File: config.mk
export PLATFORM = asap7
export DESIGN_NAME = alu_cmd_ctrl
export DESIGN_NICKNAME = d
export VERILOG_FILES = /design/src/rtl/alu_ctrl_pkg.sv /design/src/rtl/result_serializer.sv /design/src/rtl/alu_cmd_ctrl.sv
export SDC_FILE = /design/constraint.sdc
export NUM_CORES = 1
export LEC_CHECK = 0
export BUFFER_PORTS_ARGS = -buffer_cell BUFx3_ASAP7_75t_R
export CORE_ASPECT_RATIO = 1.2
export CORE_MARGIN = 1.5
export CORE_UTILIZATION = 49
export CORNER = BC
export CTS_CLUSTER_DIAMETER = 50
export DETAILED_ROUTE_END_ITERATION = 7
export HOLD_SLACK_MARGIN = 15.0
export PLACE_DENSITY = 0.78
export SLEW_MARGIN = 0
export SYNTH_ARGS = -nofsm -noshare
export SYNTH_HDL_FRONTEND = slang
export SYNTH_SLANG_ARGS = --single-unit
File: constraint.sdc
# times in ps, capacitances in fF
create_clock -name CLK -period 178 [get_ports CLK]
set_input_delay 35.6 -clock CLK [delete_from_list [all_inputs] [get_ports CLK]]
set_output_delay 35.6 -clock CLK [all_outputs]
set_load 2 [all_outputs]
File: src/rtl/alu_ctrl_pkg.sv
`default_nettype none
// +----------------------------------------------------------------------+
// | Module   : alu_ctrl_pkg                                              |
// | Brief    : Shared types and constants for the ALU command front-end  |
// |            and the ALU it drives.                                    |
// | Revision : 1.0 - initial release                                     |
// +----------------------------------------------------------------------+
package alu_ctrl_pkg;

    // Controller states, explicitly encoded so the 3-bit register is fixed.
    typedef enum logic [2:0] {
        ST_IDLE     = 3'd0,
        ST_GET_A    = 3'd1,
        ST_GET_B    = 3'd2,
        ST_GET_FUN  = 3'd3,
        ST_ALU_RUN  = 3'd4,
        ST_ALU_WAIT = 3'd5,
        ST_TX_LO    = 3'd6,
        ST_TX_HI    = 3'd7
    } ctrl_state_e;

    // Frame opcodes.
    localparam logic [7:0] CMD_OP_AB    = 8'hCC;
    localparam logic [7:0] CMD_OP_REUSE = 8'hDD;

    // Function code the ALU does not implement.
    localparam logic [3:0] FUN_INVALID  = 4'hF;

    // ALU function codes, shared with the ALU itself.
    localparam logic [3:0] ALU_ADD      = 4'h0;
    localparam logic [3:0] ALU_SUB      = 4'h1;
    localparam logic [3:0] ALU_MUL      = 4'h2;
    localparam logic [3:0] ALU_DIV      = 4'h3;
    localparam logic [3:0] ALU_AND      = 4'h4;
    localparam logic [3:0] ALU_OR       = 4'h5;
    localparam logic [3:0] ALU_NAND     = 4'h6;
    localparam logic [3:0] ALU_NOR      = 4'h7;
    localparam logic [3:0] ALU_XOR      = 4'h8;
    localparam logic [3:0] ALU_XNOR     = 4'h9;
    localparam logic [3:0] ALU_CMP_EQ   = 4'hA;
    localparam logic [3:0] ALU_CMP_GT   = 4'hB;
    localparam logic [3:0] ALU_CMP_LT   = 4'hC;
    localparam logic [3:0] ALU_SHIFT_R  = 4'hD;
    localparam logic [3:0] ALU_SHIFT_L  = 4'hE;

endpackage : alu_ctrl_pkg
`default_nettype wire

File: src/rtl/result_serializer.sv
`default_nettype none
// +----------------------------------------------------------------------+
// | Module   : result_serializer                                         |
// | Brief    : Holds a 16-bit result and emits it as two bytes, low byte |
// |            first, on a valid/ready interface.                        |
// | Revision : 1.0 - initial release                                     |
// +----------------------------------------------------------------------+
module result_serializer (
    input  logic        clk,
    input  logic        rst,
    input  logic        i_load,
    input  logic [15:0] i_result,
    input  logic        i_tx_ready,
    output logic [7:0]  o_tx_data,
    output logic        o_tx_valid
);

    logic [15:0] r_result;
    logic        r_valid;
    logic        r_hi;

    // Capture a result on load, then advance low -> high -> empty on each handshake.
    always_ff @(posedge clk) begin
        if (rst) begin
            r_result <= 16'h0000;
            r_valid  <= 1'b0;
            r_hi     <= 1'b0;
        end else if (i_load) begin
            r_result <= i_result;
            r_valid  <= 1'b1;
            r_hi     <= 1'b0;
        end else if (r_valid && i_tx_ready) begin
            if (r_hi) begin
                r_valid <= 1'b0;
                r_hi    <= 1'b0;
            end else begin
                r_hi    <= 1'b1;
            end
        end
    end

    // Outputs come straight from registers, so they hold while ready is low.
    assign o_tx_data  = r_hi ? r_result[15:8] : r_result[7:0];
    assign o_tx_valid = r_valid;

endmodule : result_serializer
`default_nettype wire

File: src/rtl/alu_cmd_ctrl.sv
`default_nettype none
// +----------------------------------------------------------------------+
// | Module   : alu_cmd_ctrl                                              |
// | Brief    : Parses byte command frames, drives the ALU, and returns   |
// |            the 16-bit result as two bytes on a valid/ready port.     |
// | Revision : 1.0 - initial release                                     |
// +----------------------------------------------------------------------+
module alu_cmd_ctrl
    import alu_ctrl_pkg::*;
#(
    parameter int DATA_WIDTH = 8,
    parameter int TIMEOUT    = 4
) (
    input  logic                    CLK,
    input  logic                    RST,
    input  logic [7:0]              rx_data,
    input  logic                    rx_valid,
    output logic [DATA_WIDTH-1:0]   alu_a,
    output logic [DATA_WIDTH-1:0]   alu_b,
    output logic [3:0]              alu_fun,
    output logic                    alu_en,
    input  logic [2*DATA_WIDTH-1:0] alu_out,
    input  logic                    alu_out_valid,
    output logic [7:0]              tx_data,
    output logic                    tx_valid,
    input  logic                    tx_ready,
    output logic                    cmd_error
);

    localparam logic [2:0] c_timeout = 3'(TIMEOUT);

    ctrl_state_e           r_state;
    ctrl_state_e           w_state_next;
    logic [DATA_WIDTH-1:0] r_alu_a;
    logic [DATA_WIDTH-1:0] r_alu_b;
    logic [3:0]            r_alu_fun;
    logic [2:0]            r_cnt;
    logic [2:0]            w_cnt_inc;
    logic                  r_cmd_error;
    logic                  w_err;
    logic                  w_load_a;
    logic                  w_load_b;
    logic                  w_load_fun;
    logic                  w_capture;
    logic                  w_tx_hs;

    assign w_cnt_inc = (r_cnt == 3'd7) ? r_cnt : r_cnt + 3'd1;
    assign w_tx_hs   = tx_valid && tx_ready;

    // State register.
    always_ff @(posedge CLK) begin
        if (RST) r_state <= ST_IDLE;
        else     r_state <= w_state_next;
    end

    // Next-state logic and per-cycle strobes; bytes arriving while busy are flagged but never alter the flow.
    always_comb begin
        w_state_next = r_state;
        w_err        = 1'b0;
        w_load_a     = 1'b0;
        w_load_b     = 1'b0;
        w_load_fun   = 1'b0;
        w_capture    = 1'b0;
        case (r_state)
            ST_IDLE: begin
                if (rx_valid) begin
                    if (rx_data == CMD_OP_AB)         w_state_next = ST_GET_A;
                    else if (rx_data == CMD_OP_REUSE) w_state_next = ST_GET_FUN;
                    else                              w_err        = 1'b1;
                end
            end
            ST_GET_A: begin
                if (rx_valid) begin
                    w_load_a     = 1'b1;
                    w_state_next = ST_GET_B;
                end
            end
            ST_GET_B: begin
                if (rx_valid) begin
                    w_load_b     = 1'b1;
                    w_state_next = ST_GET_FUN;
                end
            end
            ST_GET_FUN: begin
                if (rx_valid) begin
                    if (rx_data[3:0] == FUN_INVALID) begin
                        w_err        = 1'b1;
                        w_state_next = ST_IDLE;
                    end else begin
                        w_load_fun   = 1'b1;
                        w_state_next = ST_ALU_RUN;
                    end
                end
            end
            ST_ALU_RUN: begin
                w_err        = rx_valid;
                w_state_next = ST_ALU_WAIT;
            end
            ST_ALU_WAIT: begin
                w_err = rx_valid;
                if (alu_out_valid) begin
                    w_capture    = 1'b1;
                    w_state_next = ST_TX_LO;
                end else if (w_cnt_inc == c_timeout) begin
                    w_err        = 1'b1;
                    w_state_next = ST_IDLE;
                end
            end
            ST_TX_LO: begin
                w_err = rx_valid;
                if (w_tx_hs) w_state_next = ST_TX_HI;
            end
            ST_TX_HI: begin
                w_err = rx_valid;
                if (w_tx_hs) w_state_next = ST_IDLE;
            end
            default: w_state_next = ST_IDLE;
        endcase
    end

    // Operand and function registers; they keep their values across frames.
    always_ff @(posedge CLK) begin
        if (RST) begin
            r_alu_a   <= '0;
            r_alu_b   <= '0;
            r_alu_fun <= 4'h0;
        end else begin
            if (w_load_a)   r_alu_a   <= rx_data[DATA_WIDTH-1:0];
            if (w_load_b)   r_alu_b   <= rx_data[DATA_WIDTH-1:0];
            if (w_load_fun) r_alu_fun <= rx_data[3:0];
        end
    end

    // Wait counter: zeroed while the ALU is enabled, counts up and saturates while waiting.
    always_ff @(posedge CLK) begin
        if (RST)                           r_cnt <= 3'd0;
        else if (r_state == ST_ALU_RUN)    r_cnt <= 3'd0;
        else if (r_state == ST_ALU_WAIT)   r_cnt <= w_cnt_inc;
    end

    // Error pulse lands one cycle after the offending byte or timeout.
    always_ff @(posedge CLK) begin
        if (RST) r_cmd_error <= 1'b0;
        else     r_cmd_error <= w_err;
    end

    result_serializer u_result_serializer (
        .clk        (CLK),
        .rst        (RST),
        .i_load     (w_capture),
        .i_result   (alu_out),
        .i_tx_ready (tx_ready),
        .o_tx_data  (tx_data),
        .o_tx_valid (tx_valid)
    );

    assign alu_a     = r_alu_a;
    assign alu_b     = r_alu_b;
    assign alu_fun   = r_alu_fun;
    assign alu_en    = (r_state == ST_ALU_RUN);
    assign cmd_error = r_cmd_error;

endmodule : alu_cmd_ctrl
`default_nettype wire

==> results of run 1 <==
==> final cells by class <==
type                    count  area [µm²]  area share, %
flip-flops and latches     45        13.2           31.2
multi-input cells         140        14.8           35.2
repair buffers            111        9.97           23.6
well taps                  62        1.81           4.28
inverters                  33        1.53           3.63
clock buffers               8       0.904           2.14
==> cells in the mapped netlist (all sizes together) <==
cell	instances
OA222	1
AO21	3
OA211	41
AND2	10
OR2	3
AOI21	11
XNOR2	2
AND3	5
OA21	3
OR3	5
OAI21	2
NAND2	41
OR5	1
OAI22	1
AND4	1
OR4	2
DFFHQN	45
BUF	19
AND5	1
AOI211	2
NOR2	5
INV	33
==> worst register-to-register path: stages, from the launching register on <==
cell	delay, ps
DFFHQNx2	50
BUFx6f	17
BUFx3	13
BUFx3	13
OR3x1	23
BUFx6f	19
NAND2x1	13
OA211x2	20
==> repair_timing <==
item                                    4_1_cts  5_1_grt
cloned                                        0        2
pin swaps                                     0        2
hold endpoints to repair                     27        7
endpoints found under the setup margin        9       45
resized for setup                             8       14
setup buffers                                 3        7
hold buffers                                 25        3
==> state kept, by name (all words and copies together), names as in the netlist <==
register / flops
u_result_serializer.o_tx_valid: 1
u_result_serializer.r_result: 16
u_result_serializer.r_hi: 1
r_cnt: 3
r_state: 3
alu_fun: 4
alu_a: 8
cmd_error: 1
alu_b: 8
==> final timing paths <==
| kind | from | endpoint | depth (start not counted) |
|---|---|---|---|
| setup / recovery | u_result_serializer.r_hi | tx_data[5] | 4 |
| hold / removal | rx_data[0] | alu_b[0] | 2 |
| setup reg to reg | r_state[1] | alu_b[6] | 7 |
| hold reg to reg | r_cnt[2] | r_cnt[2] | 2 |
==> per-stage QoR <==
step | power (µW) | setup slack (ps) | hold slack (ps) | instances | util [%]
floorplan | 417 | -2.35 | 30.6 | 237 | -
global placement | 444 | 5.07 | 45.0 | 351 | 61.7
detailed placement | 444 | 3.30 | 45.1 | 351 | 61.7
CTS | 688 | -7.65 | 15.5 | 387 | 67.1
global route | 703 | -14.2 | 16.4 | 399 | 69.7
finish | 691 | -6.88 | 17.3 | 399 | 69.7
==> kinds of logic (layout without fill, tap and decap cells) <==
logic type      count (synthesis)  count (layout)  synth area share, %
compound gates                 64              64                 24.3
xor+xnor                        2               2                 1.03
buf+inv                        52             152                 11.0
flops                          45              45                 42.3
simple gates                   74              74                 21.4
==> routing by layer <==
layer  GRT usage, %  vias up  share of wire, %
M3             13.3      126                49
M5             2.28        0               4.2
M2             14.2     1268                38
M1                -      989                 -
M6                0        0                 0
M7                0        -                 0
M4             2.88       30               8.6
==> where the power goes <==
part	internal [µW]	leakage [µW]	switching, µW
Combinational	35.7	0.0231	25.7
Sequential	381	0.00756	1.17
Clock	122	0.000718	125
Total	538	0.0314	152
==> reports/metrics.csv, run 1 <==
metric,value,unit
dr_total_vias,2413,
path_cells,"BUFx3, AND2x2, AOI21x1, BUFx3",
yosysTopAreaCell,DFFHQNx1,
netlist_top_cells_area,"DFFHQNx1 42%, OA211x2 15%, NAND2x1 12%",
synth_nets,266,
synth_area,31.0,µm²
wl_per_cell,1.72,µm
rrSetupSlack,3,ps
maxCapViolCount,0,
critPathSlowestCell,DFFHQNx1,
route.m4.wl,59,µm
power_density,16400,nW/µm²
wirelength,685,µm
io_pins,60,
clk_path_buf_depth,2,
dp_hpwl,460,µm
cpPeakStageDelay,45,ps
globalplace.congestion,0.527,
leakage,0.0314,µW
worstMarginPinSlew,49.8,ps
worst_slack,-6.88,ps
path_clk_slew,30,ps
portBuffers,59,
outcome,"complete, but fails checks",
worstPathArrival,149,ps
fmax,5410,MHz
drt_iter0_markers,42,
ir_drop,5410,µV
post-route-period-util,104,%
insertion_delay,40,ps
cts.sinks,45,
yosysWarnings,1,
fillCellCount,308,
wl_m3,336,µm
report.final.slew_viol_count,0,
start_util,51.3,%
area_growth,36.0,%
cts.root.buffer_cell,BUFx2,
finalHoldViolCount,0,
max_slew_margin,84.4,%
grt_pass1_wl,1070,µm
grt_max_degree,36,
cp_top_family,flip-flops,
drt_first_pass_iters,2,
track_usage,6.71,%
fp.dieW,10.3,µm
skew,2.54,ps
syn_inst,237,
violations,setup timing,
hp-class,in2reg,
antenna_cells,0,
cp.required,142,ps
ant_nets,0,
wl_m2,259,µm
cts_buffers,5,
core,60.6,µm²
grt_overflow,0,
via_per_inst,6.05,
yosysSeqAreaShare,42.3,%
fin_setup_tns,-48.9,ps
drive_above_1_share,57.0,%
dieArea,120,µm²
start_kind,register,
die_y,11.7,µm
htree_levels,2,
setup.worst_path.end_class,primary output,
nNetsFinal,365,
design_area,42.2,µm²
ys_types,29,
synth_top_area_share,42.3,%
setup_viol,8,
crit_top_cell,BUFx3,
rows,31,
worst-setup-path-type,reg2out,
rsz0062_at_grt,true,
drc,0,
period_minus_slack,185,ps
syn_avg_cell_area,0.131,µm²
layout_commonest_cell,BUFx3,
cts_tree,done,
most-common-layout-cells,"71 x BUFx3, 42 x DFFHQNx1, 41 x OA211x2",
placed_cell_area,37.4,µm²
crit_path_max_fanout,9,
synth_seq_cells,45,
grt_pass1_vias,2297,
crit_buf_inv,2,
No activity file was read; power rests on OpenSTA's default activity.
==> inputs of run 2 (changes only) <==
--- a/config.mk
+++ b/config.mk
@@ -8,12 +8,13 @@
 export BUFFER_PORTS_ARGS = -buffer_cell BUFx3_ASAP7_75t_R
 export CORE_ASPECT_RATIO = 1.2
 export CORE_MARGIN = 1.5
-export CORE_UTILIZATION = 49
+export CORE_UTILIZATION = 50
 export CORNER = BC
+export CTS_BUF_LIST = BUFx8_ASAP7_75t_R
 export CTS_CLUSTER_DIAMETER = 50
 export DETAILED_ROUTE_END_ITERATION = 7
 export HOLD_SLACK_MARGIN = 15.0
-export PLACE_DENSITY = 0.78
+export PLACE_DENSITY = 0.79
 export SLEW_MARGIN = 0
 export SYNTH_ARGS = -nofsm -noshare
 export SYNTH_HDL_FRONTEND = slang
==> run 2 against run 1 <==
Net effect:
- the run now ends clean
- maximum frequency increased by 6.0%
- routed wire length shrank 8.0%
- total power rose by 1.1%
- utilization fell by 3.6 points
- worst hold slack gained 0.11 ps
- setup slack improved by 10 ps
- design area decreased by 6.5%
- die area is 1.5% lower
- largest cell class unchanged
==> reports/metrics.csv, run 2 (synthesized netlist as in run 1, its figures left out) <==
metric,value,unit,change
finalPower,699,µW,was 691 µW
timing.rr.start,r_state[1],,unchanged
globalplace.congestion,0.540,,was 0.527
design_area,39.5,µm²,was 42.2 µm²
leakage,0.0285,µW,was 0.0314 µW
cpPeakStageDelay,49,ps,was 45 ps
crit_buf_inv,1,,was 2
fp.dieW,10.2,µm,was 10.3 µm
grt_max_degree,21,,was 36
r2r_cells,5,,was 7
track_usage,6.70,%,was 6.71%
route.m4.wl,56,µm,was 59 µm
setup_viol,0,,was 8
antenna_cells,0,,unchanged
wl_per_cell,1.71,µm,was 1.72 µm
rrSetupSlack,4,ps,was 3 ps
report.final.slew_viol_count,0,,unchanged
path_clk_slew,14,ps,was 30 ps
dieArea,119,µm²,was 120 µm²
drc,0,,unchanged
hp-start,alu_out[5],,was rx_data[0]
outcome,"finished, final reports clean",,"was complete, but fails checks"
htree_levels,2,,unchanged
holdPathStages,2,,unchanged
drt_iter0_markers,33,,was 42
worst-setup-path-type,reg2reg,,was reg2out
portBuffers,59,,unchanged
dp_hpwl,469,µm,was 460 µm
maxCapViolCount,0,,unchanged
worstPathArrival,205,ps,was 149 ps
r2r-end,alu_fun[2],,was alu_b[6]
grt_overflow,0,,unchanged
via_per_inst,6.20,,was 6.05
start_util,52.0,%,was 51.3%
ant_nets,0,,unchanged
rows,31,,unchanged
insertion_delay,37,ps,was 40 ps
cts.sinks,45,,unchanged
skew,2.01,ps,was 2.54 ps
fmax,5730,MHz,was 5410 MHz
finalHoldViolCount,0,,unchanged
hold_end,u_result_serializer.r_result[5],,was alu_b[0]
wl_m2,232,µm,was 259 µm
top_register,u_result_serializer.r_result,,unchanged
cts_buffers,5,,unchanged
ir_drop,4230,µV,was 5410 µV
largest_reg_flops,16,,unchanged
critPathSlowestCell,OR4x1,,was DFFHQNx1
setup.worst_path.end_class,register,,was primary output
cp_top_family,simple AND/OR/NAND/NOR gates,,was flip-flops
placed_cell_area,37.8,µm²,was 37.4 µm²
drive_above_1_share,50.3,%,was 57.0%
clk_path_buf_depth,2,,unchanged
holdWs,17.4,ps,was 17.3 ps
cts.root.buffer_cell,BUFx8,,was BUFx2
cts_tree,done,,unchanged
path_cells,"BUFx3, OR2x2, OR4x1, NAND2x1, OA211x2",,"was BUFx3, AND2x2, AOI21x1, BUFx3"
max_slew_margin,81.5,%,was 84.4%
period_minus_slack,174,ps,was 185 ps
grt_pass1_vias,2253,,was 2297
io_pins,60,,unchanged
most-common-layout-cells,"72 x BUFx3, 44 x DFFHQNx1, 41 x NAND2x1, 41 x OA211x2, 33 x INVx1",,"was 71 x BUFx3, 42 x DFFHQNx1, 41 x OA211x2"
power_density,17700,nW/µm²,was 16400 nW/µm²
drt_first_pass_iters,2,,unchanged
nNetsFinal,334,,was 365
grt_pass1_wl,1030,µm,was 1070 µm
post-route-period-util,98.0,%,was 104%
start_kind,register,,unchanged
rsz0062_at_grt,false,,was true
wirelength,630,µm,was 685 µm
core,59.7,µm²,was 60.6 µm²
dr_total_vias,2281,,was 2413
die_y,11.6,µm,was 11.7 µm
cp.required,208,ps,was 142 ps
worstMarginPinSlew,59.2,ps,was 49.8 ps
layout_commonest_cell,BUFx3,,unchanged
area_growth,27.1,%,was 36.0%
hp-class,in2reg,,unchanged
crit_path_max_fanout,9,,unchanged
wl_m3,314,µm,was 336 µm
run 2: power breakdown:
part           internal (µW)  switching, µW
Clock                    134            132
Sequential               384          0.947
Combinational           26.5           22.1
Total                    544            155
run 2: worst max-delay path by stage:
stage,slack (ps),startpoint,to,cells after the start
after CTS,1,r_state[2],alu_en,4
after global routing,0.1,r_state[1],u_result_serializer.r_result[5],7
final,4,r_state[1],alu_fun[2],5
after global placement,3,r_state[1],alu_fun[3],4
after floorplan,-2,r_state[1],u_result_serializer.r_result[10],8
after detailed placement,0.3,r_state[1],alu_fun[2],4
run 2: per-stage QoR:
stage / utilization [%] / setup slack (ps) / setup TNS [ps] / instances
global route: 66.2 / 0.135 / 0 / 368
CTS: 66.0 / 1.05 / 0 / 368
floorplan: - / -2.35 / -27.5 / 237
finish: 66.2 / 3.57 / 0 / 368
global placement: 63.4 / 3.14 / 0 / 355
detailed placement: 63.4 / 0.300 / 0 / 355
run 2: metal layers:
metal | GRT usage, % | share of wire (%)
M2 | 13.7 | 37
M3 | 13.6 | 50
M4 | 3.18 | 8.9
M5 | 2.20 | 4.3
M6 | 0 | 0
M7 | 0 | 0
run 2: area by class of cell:
class                   instances  area, µm²
clock buffers                   5      0.875
clock inverters                 3      0.175
fillers                       334       20.2
inverters                      33       1.52
multi-input cells             140       14.6
flip-flops and latches         45       13.1
well taps                      62       1.81
repair buffers                 80       7.32
run 2: what timing repair did:
action / CTS / global route
endpoints found under the hold margin: 3 / 0
cloned: 0 / 0
endpoints found under the setup margin: 1 / 2
setup buffers: 3 / 0
resized for setup: 3 / 2
hold buffers: 2 / 0
==> inputs of run 3 (changes only) <==
--- a/config.mk
+++ b/config.mk
@@ -5,6 +5,7 @@
 export SDC_FILE = /design/constraint.sdc
 export NUM_CORES = 1
 export LEC_CHECK = 0
+export ABC_AREA = 1
 export BUFFER_PORTS_ARGS = -buffer_cell BUFx3_ASAP7_75t_R
 export CORE_ASPECT_RATIO = 1.2
 export CORE_MARGIN = 1.5
@@ -14,7 +15,7 @@
 export CTS_CLUSTER_DIAMETER = 50
 export DETAILED_ROUTE_END_ITERATION = 7
 export HOLD_SLACK_MARGIN = 15.0
-export PLACE_DENSITY = 0.79
+export PLACE_DENSITY = 0.76
 export SLEW_MARGIN = 0
 export SYNTH_ARGS = -nofsm -noshare
 export SYNTH_HDL_FRONTEND = slang
==> constraint.sdc (replaced) <==
# times in ps, capacitances in fF
create_clock -name CLK -period 190 [get_ports CLK]
set_input_delay 38 -clock CLK [delete_from_list [all_inputs] [get_ports CLK]]
set_output_delay 38 -clock CLK [all_outputs]
set_load 2 [all_outputs]
==> run 3 against run 2 <==
Net effect:
- count of clock-buffer cells in the layout grew 1
- setup slack gained 1.6 ps
- sequential power is essentially flat
- total power grew 14%
- sequential cell count is the same
- routed wire length grew 0.95%
- critical path depth shrank 1
- clock power grew 4%
- synthesized cell count grew 8.4%
- sequential share of layout area shrank 1.3 points
- critical path type is now reg2out
- highest routed layer unchanged
==> reports/metrics.csv, run 3 <==
metric,value,unit,change
outcome,"finished, final reports clean",,unchanged
fp.dieW,10.5,µm,was 10.2 µm
holdPathStages,3,,was 2
fmax,5410,MHz,
crit_path_max_fanout,3,,was 9
top_register,u_result_serializer.r_result,,unchanged
maxCapViolCount,0,,unchanged
grt_max_degree,34,,was 21
syn_avg_cell_area,0.130,µm²,was 0.131 µm²
async_flop_share,0,%,unchanged
power_density,19300,nW/µm²,was 17700 nW/µm²
yosysTopAreaCell,DFFHQNx1,,unchanged
cp.required,152,ps,was 208 ps
r2r-end,alu_fun[2],,unchanged
finalPower,793,µW,was 699 µW
largest_reg_flops,16,,unchanged
setup.worst_path.end_class,primary output,,was register
regArea,13.1,µm²,unchanged
synth_seq_cells,45,,unchanged
report.final.slew_viol_count,0,,unchanged
skew,2.09,ps,was 2.01 ps
die_y,12.0,µm,was 11.6 µm
worstPathArrival,147,ps,was 205 ps
synth_top_area_share,39.2,%,was 42.3%
via_per_inst,6.10,,was 6.20
area_growth,22.7,%,was 27.1%
yosys.area_share.simple,26.3,%,was 21.4%
path_clk_slew,14,ps,about the same
clk_path_buf_depth,2,,unchanged
most-common-layout-cells,"66 x BUFx3, 44 x DFFHQNx1, 41 x NAND2x1",,"was 72 x BUFx3, 44 x DFFHQNx1, 41 x NAND2x1, 41 x OA211x2, 33 x INVx1"
hp-class,in2reg,,unchanged
multi_input_area,17.0,µm²,was 14.6 µm²
cts.sinks,45,,unchanged
synthFlopType,DFFHQNx1,,unchanged
synth_comb_area_leader,simple AND/OR/NAND/NOR gates,,was compound AO/OA/AOI/OAI gates
synth_nets,286,,was 266
ir_drop,5810,µV,was 4230 µV
wl_per_cell,1.66,µm,was 1.71 µm
rrSetupSlack,19,ps,was 4 ps
nNetsFinal,348,,was 334
syn_inst,257,,was 237
dp.cells,373,,was 355
start_util,52.0,%,about the same
rsz0062_at_grt,false,,unchanged
dp_hpwl,485,µm,was 469 µm
ys_types,26,,was 29
timing.rr.start,r_state[2],,was r_state[1]
synth_area,33.5,µm²,was 31.0 µm²
holdWs,17.3,ps,was 17.4 ps
insertion_delay,37,ps,about the same
drt_first_pass_iters,2,,unchanged
layout_commonest_cell,BUFx3,,unchanged
start_kind,register,,unchanged
wirelength,636,µm,was 630 µm
period_minus_slack,185,ps,
grt_pass1_wl,1050,µm,was 1030 µm
cts.root.buffer_cell,BUFx8,,unchanged
r2r_cells,7,,was 5
grt_pass1_vias,2267,,was 2253
synthAdderAreaFrac,0,%,unchanged
io_pins,60,,unchanged
yosysSeqAreaShare,39.2,%,was 42.3%
grt_overflow,0,,unchanged
synth_most_common_cell,DFFHQNx1,,unchanged
synth_compound_area_share,24.5,%,was 24.3%
dr_total_vias,2344,,was 2281
hp-start,rx_data[3],,was alu_out[5]
max_slew_margin,80.5,%,was 81.5%
synth_top_cells_by_count,"45 x DFFHQNx1, 41 x NAND2x1, 35 x INVx1, 35 x OA211x2, 20 x AOI21x1",,"was 45 x DFFHQNx1, 41 x NAND2x1, 41 x OA211x2, 32 x INVx1"
antenna_cells,0,,unchanged
hold_end,alu_fun[3],,was u_result_serializer.r_result[5]
leakage,0.0273,µW,was 0.0285 µW
cts_tree,done,,unchanged
htree_levels,2,,unchanged
portBuffers,59,,unchanged
dieArea,125,µm²,was 119 µm²
synth_xor_area_share,0,%,was 1.03%
setup_viol,0,,unchanged
track_usage,6.43,%,was 6.70%
finalHoldViolCount,0,,unchanged
drt_iter0_markers,68,,was 33
ant_nets,0,,unchanged
fin_cells,384,,was 368
yosysWarnings,1,,unchanged
post-route-period-util,97.3,%,
drive_above_1_share,44.4,%,was 50.3%
placed_cell_area,39.6,µm²,was 37.8 µm²
drc,0,,unchanged
worst-setup-path-type,reg2out,,was reg2reg
rows,32,,was 31
netlist_top_cells_area,"DFFHQNx1 39%, OA211x2 12%, NAND2x1 11%",,"was DFFHQNx1 42%, OA211x2 15%, NAND2x1 12%"
globalplace.congestion,0.542,,was 0.540
cts_buffers,5,,unchanged
design_area,41.1,µm²,was 39.5 µm²
worstMarginPinSlew,62.4,ps,was 59.2 ps
fillCellCount,369,,was 334
core,64.4,µm²,was 59.7 µm²
## run 3: cell count changes in the layout (fill, tap and decap cells not counted), moves of 4 or more
| cell | change |
|---|---|
| AND2x2 | +4 |
| AOI21x1 | +9 |
| BUFx3 | -6 |
| BUFx6f | -5 |
| NOR2x1 | +7 |
| NOR2x2 | +4 |
| OA211x2 | -6 |
| OAI21x1 | +9 |
| OR4x1 | +7 |
## run 3: kinds of logic (layout without fill, tap and decap cells)
kind of cell           after synthesis  in the layout
and+or+nand+nor                     89             89
DFF                                 45             45
buffers and inverters               52            115
AOI/OAI and AO/OA                   71             71
## run 3: repair_timing
action / in CTS / in global routing
cloned: 0 / 0
pin swaps: 0 / 0
hold endpoints to repair: 3 / 0
setup buffers: 0 / 1
resized for setup: 2 / 0
setup endpoints to repair: 2 / 1
hold buffers: 2 / 0
## run 3: through the flow
| step | setup slack, ps | util (%) | setup TNS (ps) |
|---|---|---|---|
| 2_1_floorplan | 16.2 | - | 0 |
| 3_3_place_gp | 14.3 | 61.5 | 0 |
| 3_5_place_dp | 13.1 | 61.5 | 0 |
| 4_1_cts | -0.100 | 63.7 | -0.100 |
| 5_1_grt | 1.56 | 63.8 | 0 |
| 6_report | 5.20 | 63.8 | 0 |
## run 3: per-layer routing
| metal | global-route usage [%] | routed length, µm | vias to the layer above |
|---|---|---|---|
| M7 | 0 | 0 | - |
| M6 | 0 | 0 | 0 |
| M5 | 2.23 | 26 | 0 |
| M4 | 2.79 | 58 | 29 |
| M3 | 12.8 | 304 | 121 |
| M2 | 13.5 | 247 | 1223 |
| M1 | - | - | 971 |
## run 3: critical path, cell delays in order (launching register included)
cell      delay [ps]
DFFHQNx2          52
BUFx3             20
NAND2x1            8
NOR2x1            12
BUFx3             17
## run 3: power breakdown
part           total (µW)  internal, µW  switching (µW)
logic                 135          61.1            74.4
registers             383           376            6.15
clock network         275           149             126
total                 793           586             206
## run 3: worst max path at each step
stage	startpoint	endpoint	cells after the start
final	r_state[1]	alu_en	4
after global routing	r_state[1]	alu_en	4
after CTS	r_state[1]	alu_en	4
after detailed placement	r_state[1]	r_state[1]	8
after global placement	r_state[1]	r_state[1]	8
after floorplan	r_state[1]	r_state[1]	8
## run 3: layout make-up
class	count	share of cell area (%)
multi-input combinational	160	41.4
sequential	45	32.0
timing repair buffer	69	14.8
tap	64	4.54
inverter	38	4.40
clock buffer	6	2.56
clock inverter	2	0.390
